--- src/rtl/mips_pkg.sv ---
// Shared encodings for the multi-cycle MIPS control path: FSM states, opcodes,
// ALU/PC mux selects and the per-cycle control word.
package mips_pkg;

  typedef enum logic [3:0] {
    S_IDLE    = 4'd0,
    S_FETCH   = 4'd1,
    S_DECODE  = 4'd2,
    S_MEM_ADR = 4'd3,
    S_MEM_RD  = 4'd4,
    S_MEM_WB  = 4'd5,
    S_MEM_WR  = 4'd6,
    S_EXEC    = 4'd7,
    S_ALU_WB  = 4'd8,
    S_ADDI_EX = 4'd9,
    S_ADDI_WB = 4'd10,
    S_BRANCH  = 4'd11,
    S_JUMP    = 4'd12
  } state_e;

  localparam logic [5:0] OP_RTYPE = 6'b000000;
  localparam logic [5:0] OP_LW    = 6'b100011;
  localparam logic [5:0] OP_SW    = 6'b101011;
  localparam logic [5:0] OP_BEQ   = 6'b000100;
  localparam logic [5:0] OP_J     = 6'b000010;
  localparam logic [5:0] OP_ADDI  = 6'b001000;

  localparam logic [1:0] ALUOP_ADD   = 2'b00;
  localparam logic [1:0] ALUOP_SUB   = 2'b01;
  localparam logic [1:0] ALUOP_FUNCT = 2'b10;

  localparam logic [1:0] SRCB_B      = 2'b00;
  localparam logic [1:0] SRCB_FOUR   = 2'b01;
  localparam logic [1:0] SRCB_IMM    = 2'b10;
  localparam logic [1:0] SRCB_IMM_SH = 2'b11;

  localparam logic [1:0] PCSRC_ALU    = 2'b00;
  localparam logic [1:0] PCSRC_ALUOUT = 2'b01;
  localparam logic [1:0] PCSRC_JUMP   = 2'b10;

  typedef struct packed {
    logic       pc_write;
    logic       pc_write_cond;
    logic       i_or_d;
    logic       mem_read;
    logic       mem_write;
    logic       ir_write;
    logic       mem_to_reg;
    logic       reg_dst;
    logic       reg_write;
    logic       alu_src_a;
    logic [1:0] alu_src_b;
    logic [1:0] alu_op;
    logic [1:0] pc_source;
    logic       instr_done;
  } ctrl_t;

  function automatic logic is_mem_op(input logic [5:0] op);
    return (op == OP_LW) || (op == OP_SW);
  endfunction

endpackage

--- src/rtl/mc_output_decode.sv ---
// Pure Moore decode of FSM state into the datapath control word.
// Handshake-gated strobes are left at 0 here and added by the top.
module mc_output_decode
  import mips_pkg::*;
(
  input  state_e state,
  output ctrl_t  ctrl
);

  always_comb begin
    ctrl = '0;
    case (state)
      S_FETCH: begin
        ctrl.mem_read  = 1'b1;
        ctrl.alu_src_b = SRCB_FOUR;
        ctrl.alu_op    = ALUOP_ADD;
        ctrl.pc_source = PCSRC_ALU;
      end
      // Branch target is precomputed here while the opcode is still decoding.
      S_DECODE: begin
        ctrl.alu_src_b = SRCB_IMM_SH;
        ctrl.alu_op    = ALUOP_ADD;
      end
      S_MEM_ADR, S_ADDI_EX: begin
        ctrl.alu_src_a = 1'b1;
        ctrl.alu_src_b = SRCB_IMM;
        ctrl.alu_op    = ALUOP_ADD;
      end
      S_MEM_RD: begin
        ctrl.mem_read = 1'b1;
        ctrl.i_or_d   = 1'b1;
      end
      S_MEM_WB: begin
        ctrl.reg_write  = 1'b1;
        ctrl.mem_to_reg = 1'b1;
        ctrl.instr_done = 1'b1;
      end
      S_MEM_WR: begin
        ctrl.mem_write = 1'b1;
        ctrl.i_or_d    = 1'b1;
      end
      S_EXEC: begin
        ctrl.alu_src_a = 1'b1;
        ctrl.alu_src_b = SRCB_B;
        ctrl.alu_op    = ALUOP_FUNCT;
      end
      S_ALU_WB: begin
        ctrl.reg_write  = 1'b1;
        ctrl.reg_dst    = 1'b1;
        ctrl.instr_done = 1'b1;
      end
      S_ADDI_WB: begin
        ctrl.reg_write  = 1'b1;
        ctrl.instr_done = 1'b1;
      end
      S_BRANCH: begin
        ctrl.alu_src_a     = 1'b1;
        ctrl.alu_src_b     = SRCB_B;
        ctrl.alu_op        = ALUOP_SUB;
        ctrl.pc_write_cond = 1'b1;
        ctrl.pc_source     = PCSRC_ALUOUT;
        ctrl.instr_done    = 1'b1;
      end
      S_JUMP: begin
        ctrl.pc_write   = 1'b1;
        ctrl.pc_source  = PCSRC_JUMP;
        ctrl.instr_done = 1'b1;
      end
      default: ctrl = '0;
    endcase
  end

endmodule

--- src/rtl/multicycle_control.sv ---
// Multi-cycle MIPS sequencer: state register plus combinational next-state,
// with memory phases stalled on mem_ready.
module multicycle_control
  import mips_pkg::*;
#(
  parameter int OPW = 6
) (
  input  logic           clk,
  input  logic           reset,
  input  logic [OPW-1:0] opcode,
  input  logic           mem_ready,
  output logic           pc_write,
  output logic           pc_write_cond,
  output logic           i_or_d,
  output logic           mem_read,
  output logic           mem_write,
  output logic           ir_write,
  output logic           mem_to_reg,
  output logic           reg_dst,
  output logic           reg_write,
  output logic           alu_src_a,
  output logic [1:0]     alu_src_b,
  output logic [1:0]     alu_op,
  output logic [1:0]     pc_source,
  output logic           instr_done,
  output logic           illegal_op,
  output logic [3:0]     state_dbg
);

  state_e      state_q, state_d;
  ctrl_t       ctrl;
  logic [5:0]  op6;
  logic        illegal;
  logic        fetch_done;
  logic        store_done;

  assign op6 = 6'(opcode);

  always_ff @(posedge clk or posedge reset) begin
    if (reset) state_q <= S_IDLE;
    else       state_q <= state_d;
  end

  always_comb begin
    state_d = state_q;
    illegal = 1'b0;
    case (state_q)
      S_IDLE:    state_d = S_FETCH;
      S_FETCH:   if (mem_ready) state_d = S_DECODE;
      S_DECODE: begin
        if (is_mem_op(op6))     state_d = S_MEM_ADR;
        else if (op6 == OP_RTYPE) state_d = S_EXEC;
        else if (op6 == OP_ADDI)  state_d = S_ADDI_EX;
        else if (op6 == OP_BEQ)   state_d = S_BRANCH;
        else if (op6 == OP_J)     state_d = S_JUMP;
        else begin
          state_d = S_FETCH;
          illegal = 1'b1;
        end
      end
      S_MEM_ADR: begin
        if (op6 == OP_LW)      state_d = S_MEM_RD;
        else if (op6 == OP_SW) state_d = S_MEM_WR;
        else                   state_d = S_FETCH;
      end
      S_MEM_RD:  if (mem_ready) state_d = S_MEM_WB;
      S_MEM_WR:  if (mem_ready) state_d = S_FETCH;
      S_EXEC:    state_d = S_ALU_WB;
      S_ADDI_EX: state_d = S_ADDI_WB;
      S_MEM_WB, S_ALU_WB, S_ADDI_WB, S_BRANCH, S_JUMP: state_d = S_FETCH;
      default:   state_d = S_IDLE;
    endcase
  end

  mc_output_decode u_dec (
    .state (state_q),
    .ctrl  (ctrl)
  );

  // IR/PC load and store completion fire only on the cycle memory finishes,
  // so a stalled fetch or store never double-commits.
  assign fetch_done = (state_q == S_FETCH)  && mem_ready;
  assign store_done = (state_q == S_MEM_WR) && mem_ready;

  assign pc_write      = ctrl.pc_write | fetch_done;
  assign ir_write      = ctrl.ir_write | fetch_done;
  assign instr_done    = ctrl.instr_done | store_done;
  assign pc_write_cond = ctrl.pc_write_cond;
  assign i_or_d        = ctrl.i_or_d;
  assign mem_read      = ctrl.mem_read;
  assign mem_write     = ctrl.mem_write;
  assign mem_to_reg    = ctrl.mem_to_reg;
  assign reg_dst       = ctrl.reg_dst;
  assign reg_write     = ctrl.reg_write;
  assign alu_src_a     = ctrl.alu_src_a;
  assign alu_src_b     = ctrl.alu_src_b;
  assign alu_op        = ctrl.alu_op;
  assign pc_source     = ctrl.pc_source;
  assign illegal_op    = illegal;
  assign state_dbg     = state_q;

endmodule

--- config.mk ---
export PLATFORM = ihp-sg13g2
export DESIGN_NAME = multicycle_control
export DESIGN_NICKNAME = d
export VERILOG_FILES = /design/src/rtl/mips_pkg.sv /design/src/rtl/mc_output_decode.sv /design/src/rtl/multicycle_control.sv
export SDC_FILE = /design/constraint.sdc
export NUM_CORES = 1
export LEC_CHECK = 0
export BUFFER_PORTS_ARGS = -buffer_cell sg13g2_buf_2
export CORE_AREA = 18 18 81 84
export CTS_CLUSTER_SIZE = 5
export DETAILED_ROUTE_END_ITERATION = 7
export DIE_AREA = 0 0 99 102
export HOLD_SLACK_MARGIN = 0.15
export PLACE_DENSITY = 0.52
export REMOVE_ABC_BUFFERS = 1
export SETUP_SLACK_MARGIN = 0.5
export SLEW_MARGIN = 20
export SYNTH_ARGS = -nofsm -noshare
export SYNTH_HDL_FRONTEND = slang
export SYNTH_SLANG_ARGS = --single-unit
--- constraint.sdc ---
create_clock -name clk -period 0.8 [get_ports clk]
set_input_delay 0.04 -clock clk [delete_from_list [all_inputs] [get_ports clk]]
set_output_delay 0.04 -clock clk [all_outputs]
set_load 0.05 [all_outputs]
# --- Word-level counts from Yosys, hierarchy flattened ---
# Cells that the tools add are included.
totals:
  register_bits: 4
  latchBits: 0
  mem_bits_rw: 0
  romBits: 0
  input_bits: 9
  out_inout_bits: 22
  memories: 0
op_classes:
  n_addsub: 0
  multipliers: 0
  n_div: 0
  magnitude_cmp: 0
  eq_ne: 20
  shifts: 0
  n_mux: 29
  bitwise_logic: 2
  n_reduce_logical: 13
op_table:
  columns: ["cell", "count"]
  rows:
  - ["two-way mux 4 bit", 8]
  - ["case mux 4 bit (8 select lines)", 1]
  - ["equality test 4 bit, second input constant", 5]
  - ["case mux 4 bit (5 select lines)", 1]
  - ["equality test 4 x 3 -> 1 bit, second input constant", 4]
  - ["two-way mux 1 bit", 16]
  - ["equality test 6 bit, second input constant", 2]
  - ["equality test 4 x 2 -> 1 bit, second input constant", 2]
  - ["equality test 6 x 2 -> 1 bit, second input constant", 1]
  - ["equality test 6 x 3 -> 1 bit, second input constant", 1]
  - ["equality test 6 x 4 -> 1 bit, second input constant", 1]
  - ["logical NOT 6 bit", 1]
  - ["two-way mux 3 bit", 2]
  - ["!= test 2 bit, second input constant", 3]
  - ["OR reduction 2 bit", 3]
  - ["OR reduction 6 bit", 1]
  - ["OR reduction 5 bit", 1]
  - ["equality test 4 x 1 -> 1 bit, second input constant", 1]
  - ["logical NOT 4 bit", 1]
  - ["case mux 2 bit (2 select lines)", 1]
  - ["OR reduction 4 bit", 1]
  - ["AND reduction 3 bit", 1]
  - ["OR reduction 3 bit", 1]
  - ["logical AND 1 bit", 2]
  - ["2 further kinds", 3]

# --- Depth between registers and ports, before layout ---
depth:
  word_depth: 7
  ltp_mapped: 5

# --- By module ---
# A second synthesis with hierarchy kept.
hier_totals:
  hier_cells: 95
  area_unflattened_um2: 1106.7
by_module_without_submodules:
  columns: ["mod", "instances", "cells_per_inst", "area_each_um2", "seq_area_each_um2"]
  rows:
  - ["multicycle_control", 1, 62, 763.8, 196.0]
  - ["mc_output_decode", 1, 33, 342.9, 0.0]

# --- Least setup slack after synthesis ---
# No wires, ideal clock.
synth_path:
  kind: "register to output"
  from: "register state_q[0] (netlist: state_dbg[0])"
  to: "output port reg_write"
  t_arrival_ns: 1.262
  required_time_ns: 0.760
  slack_ns: -0.502
  stages_incl_launch_ff: 5
  n_path_buf: 1
  path_cell_list: "dfrbpq_1 buf_4 nand2_1 nor2b_1 a21o_1"
synth_between:
  elab_chain_len: 3
  elab_cells_between_ends: 5
synth_lines:
  columns: ["item", "line", "text"]
  rows:
  - ["from (decl)", "multicycle_control.sv:30", "state_e state_q, state_d;"]
  - ["from (signal assigned)", "multicycle_control.sv:41", "else state_q <= state_d;"]
  - ["equality test 4 bit / equality test 4 x 3 -> 1 bit (equally long branches)", "mc_output_decode.sv:12", "case (state)"]
  - ["OR reduction 3 bit (no line) (*)", null, null]
  - ["two-way mux 1 bit (*)", "mc_output_decode.sv:12", null]
  - ["to (decl)", "multicycle_control.sv:20", "output logic reg_write,"]
# Every way passes the cells marked *; elsewhere a longest branch is shown, timed or not.

# --- Worst setup path after layout ---
layout_path:
  from: "register state_q[0] (netlist: state_dbg[0])"
  to: "output port alu_src_b[0]"
layout_between:
  elab_chain_len: 3
  elab_cells_between_ends: 8
layout_lines:
  columns: ["item", "line", "text"]
  rows:
  - ["equality test 4 x 2 -> 1 bit / equality test 4 bit (equally long branches)", "mc_output_decode.sv:12", null]
  - ["OR reduction 2 bit", "mc_output_decode.sv:12", null]
  - ["case mux 4 bit (5 select lines) (*)", "mc_output_decode.sv:12", null]
  - ["to (decl)", "multicycle_control.sv:22", "output logic [1:0] alu_src_b,"]
# Marked as above.

==> run metrics <==
status=finished, violations left; failing checks=setup timing; root buffer cell=buf_2; max reg flops=4; CTS sink cnt=4; Multi-input gate area=811 sq um; fmax=1030 MHz; worst vdd ir=4.60 mV; flops & latches, synth=4; Worst Path Max Fanout=7; DIE AREA=10100 sq um; Tapcells=0; Hold Fails Final Rpt=0; fin cells=161; Clk network pwr share=4.3%; Total GRT Usage=5.07%; register area share after synthesis=19.9%; Hold WC Path Type=in -> reg; Overflow after GRT=0; I/O Buffers=30; P_int=1.77 mW; Core Area=4010 sq um; Hold WS=137 ps; Net Sw Frac=40.3%; Netlist cell types=27; via/cell ratio=5.21; fraction of final layout cells with drive strength greater than 1=56.5%; Routed WL=3770 um; Tightest Pin Transition=174 ps; Routed Antenna Nets=0; Power Total=2.97 mW; Metal4 WL post-DR=30 um; # diodes=0; Rel. slew slack=93.1%; Skew-Pair Late Insertion Delay=140 ps; Die Wd=99 um; Tcrit/Tclk final=122%; GRT busiest layer=Metal2; Worst Skew=1.34 ps; H-tree depth=1; synthesis-to-layout area growth=129%; Filler cells=236; largest net degree at the start of global routing=8; CTS clock-pin slew for the worst setup and hold paths=30 ps; CP endpoint kind=output port; Gate power share=82.0%; Final min period=973 ps; CP arrival=930 ps; DRC viols=0; Gate Count Post-Synth=86; wire length per cell=23.4 um; count of pins over their slew limit=0; hpwl dp=2540 um; WL Metal3=1520 um; Setup violations, final=22; antenna violations before repair=0; drt pass-1 iters=4; pwr dens=1310 nW/um^2; CP startpoint kind=flip-flop; CTS tree=built; CP required=760 ps; RSZ-0062 raised after global routing=yes; Setup CP Type=reg -> out; Post-Syn Area=987 sq um; P_leak=136 nW; NumNets Final=172; Die Y=102 um; DP Cell Count=141; # IOs=31; first-pass GRT wire length=5650 um; number of global-route vias before repair=872; maxcap violations=0; Metal2 WL=2210 um; syn avg cell area=11.5 sq um; Reg area=203 sq um; sequential share of power=13.7%; TritonCTS Buffers=3; initial DRC count=39; Clock Tree Buf Depth=2; Metal3 usage=7.58%; synth warn=1; Metal2 Use GR=13.3%; row cnt=17; Setup WS post-layout=-173 ps; Initial Utilization=24.6%; Metal4 usage=0%; pre-CTS WS=-47.3 ps; Routability Congestion=0.488; pins over their fanout limit=0; vias=839; Switch Pwr=1.20 mW
[worst max-delay path: stages, from the launching register on]
cell,delay [ps]
dfrbpq_2,200
buf_8,90
buf_16,70
xnor2_1,130
nor3_2,160
buf_8,130
[layer usage]
metal / up-vias / part of all wire [%]
Metal2: 384 / 59
Metal5: - / 0
Metal3: 8 / 40
Metal1: 447 / -
Metal4: 0 / 0.80
[power groups by stage]
stage	Clock, mW	Combinational, mW	Sequential, mW
global placement	0	1.36	0.383
detailed placement	0	1.35	0.384
global route	0.145	2.58	0.414
finish	0.126	2.44	0.407
CTS	0.132	2.02	0.403
floorplan	0	0.719	0.513
[cell families after synthesis]
kind of cell	after synthesis	share of synthesized area, %
compound gates	18	19.5
xor+xnor	2	2.94
buf+inv	11	10.5
flops	4	19.9
mux	1	1.84
simple gates	50	45.4
[cells in the mapped netlist]
master	number	area, sq um
a221oi_1	3	43.5
a21o_1	2	25.4
nor3_1	7	63.5
dfrbpq_1	4	196
buf_8	1	23.6
and3_1	2	25.4
o21ai_1	4	36.3
a21oi_1	6	54.4
nand3_1	3	27.2
a22oi_1	3	32.5
or3_2	1	14.5
xnor2_1	1	14.5
nor3_2	1	16.3
xor2_1	1	14.5
buf_2	1	9.07
buf_4	2	29.0
nor4_1	1	10.9
inv_1	5	27.2
and2_1	3	27.2
nand2_1	8	58.1
nand2b_1	3	27.2
mux2_1	1	18.1
nor2_1	10	72.6
or2_1	3	27.2
nand2b_2	1	14.5
nor2b_1	7	63.5
buf_1	2	14.5
[timing repair]
action	in CTS	in global routing
setup endpoints to repair	26	26
resized for setup	86	23
setup buffers	12	5
pin swaps	11	15
hold endpoints to repair	1	1
[final timing paths]
path | from | endpoint | slack [ps] | depth (start not counted)
max reg2reg | state_dbg[0] | state_dbg[0] | -110 | 6
min in group asynchronous | reset | state_dbg[0] | 190 | 2
max | state_dbg[0] | alu_src_b[0] | -170 | 5
max in group asynchronous | reset | state_dbg[3] | 590 | 2
min reg2reg | state_dbg[3] | state_dbg[3] | 480 | 3
min | mem_ready | state_dbg[1] | 140 | 3
[per-stage QoR]
step | util [%] | cell area [sq um] | setup TNS, ps
final | 56.3 | 2260 | -1770
after global routing | 56.3 | 2260 | -3190
after CTS | 51.0 | 2040 | -1160
after detailed placement | 35.3 | 1420 | -187
after global placement | 35.3 | 1420 | -230
after floorplan | - | 911 | -6860
[area by class of cell]
class,instances,share of cell area (%)
Inverter,5,1.45
Timing Repair Buffer,78,52.4
Sequential cell,4,9.00
Multi-Input combinational cell,71,35.9
Clock buffer,3,1.20
[placed cells by master (no fill, tap or decap), types with 4 or more instances in the layout]
cell type  count
nor3_2         5
inv_1          4
buf_16         4
nor2b_2        4
o21ai_1        4
nor2_2         7
dfrbpq_2       4
buf_1         26
buf_8         25
nand2_2        5
buf_2         23
No activity file was read; power rests on OpenSTA's default activity.
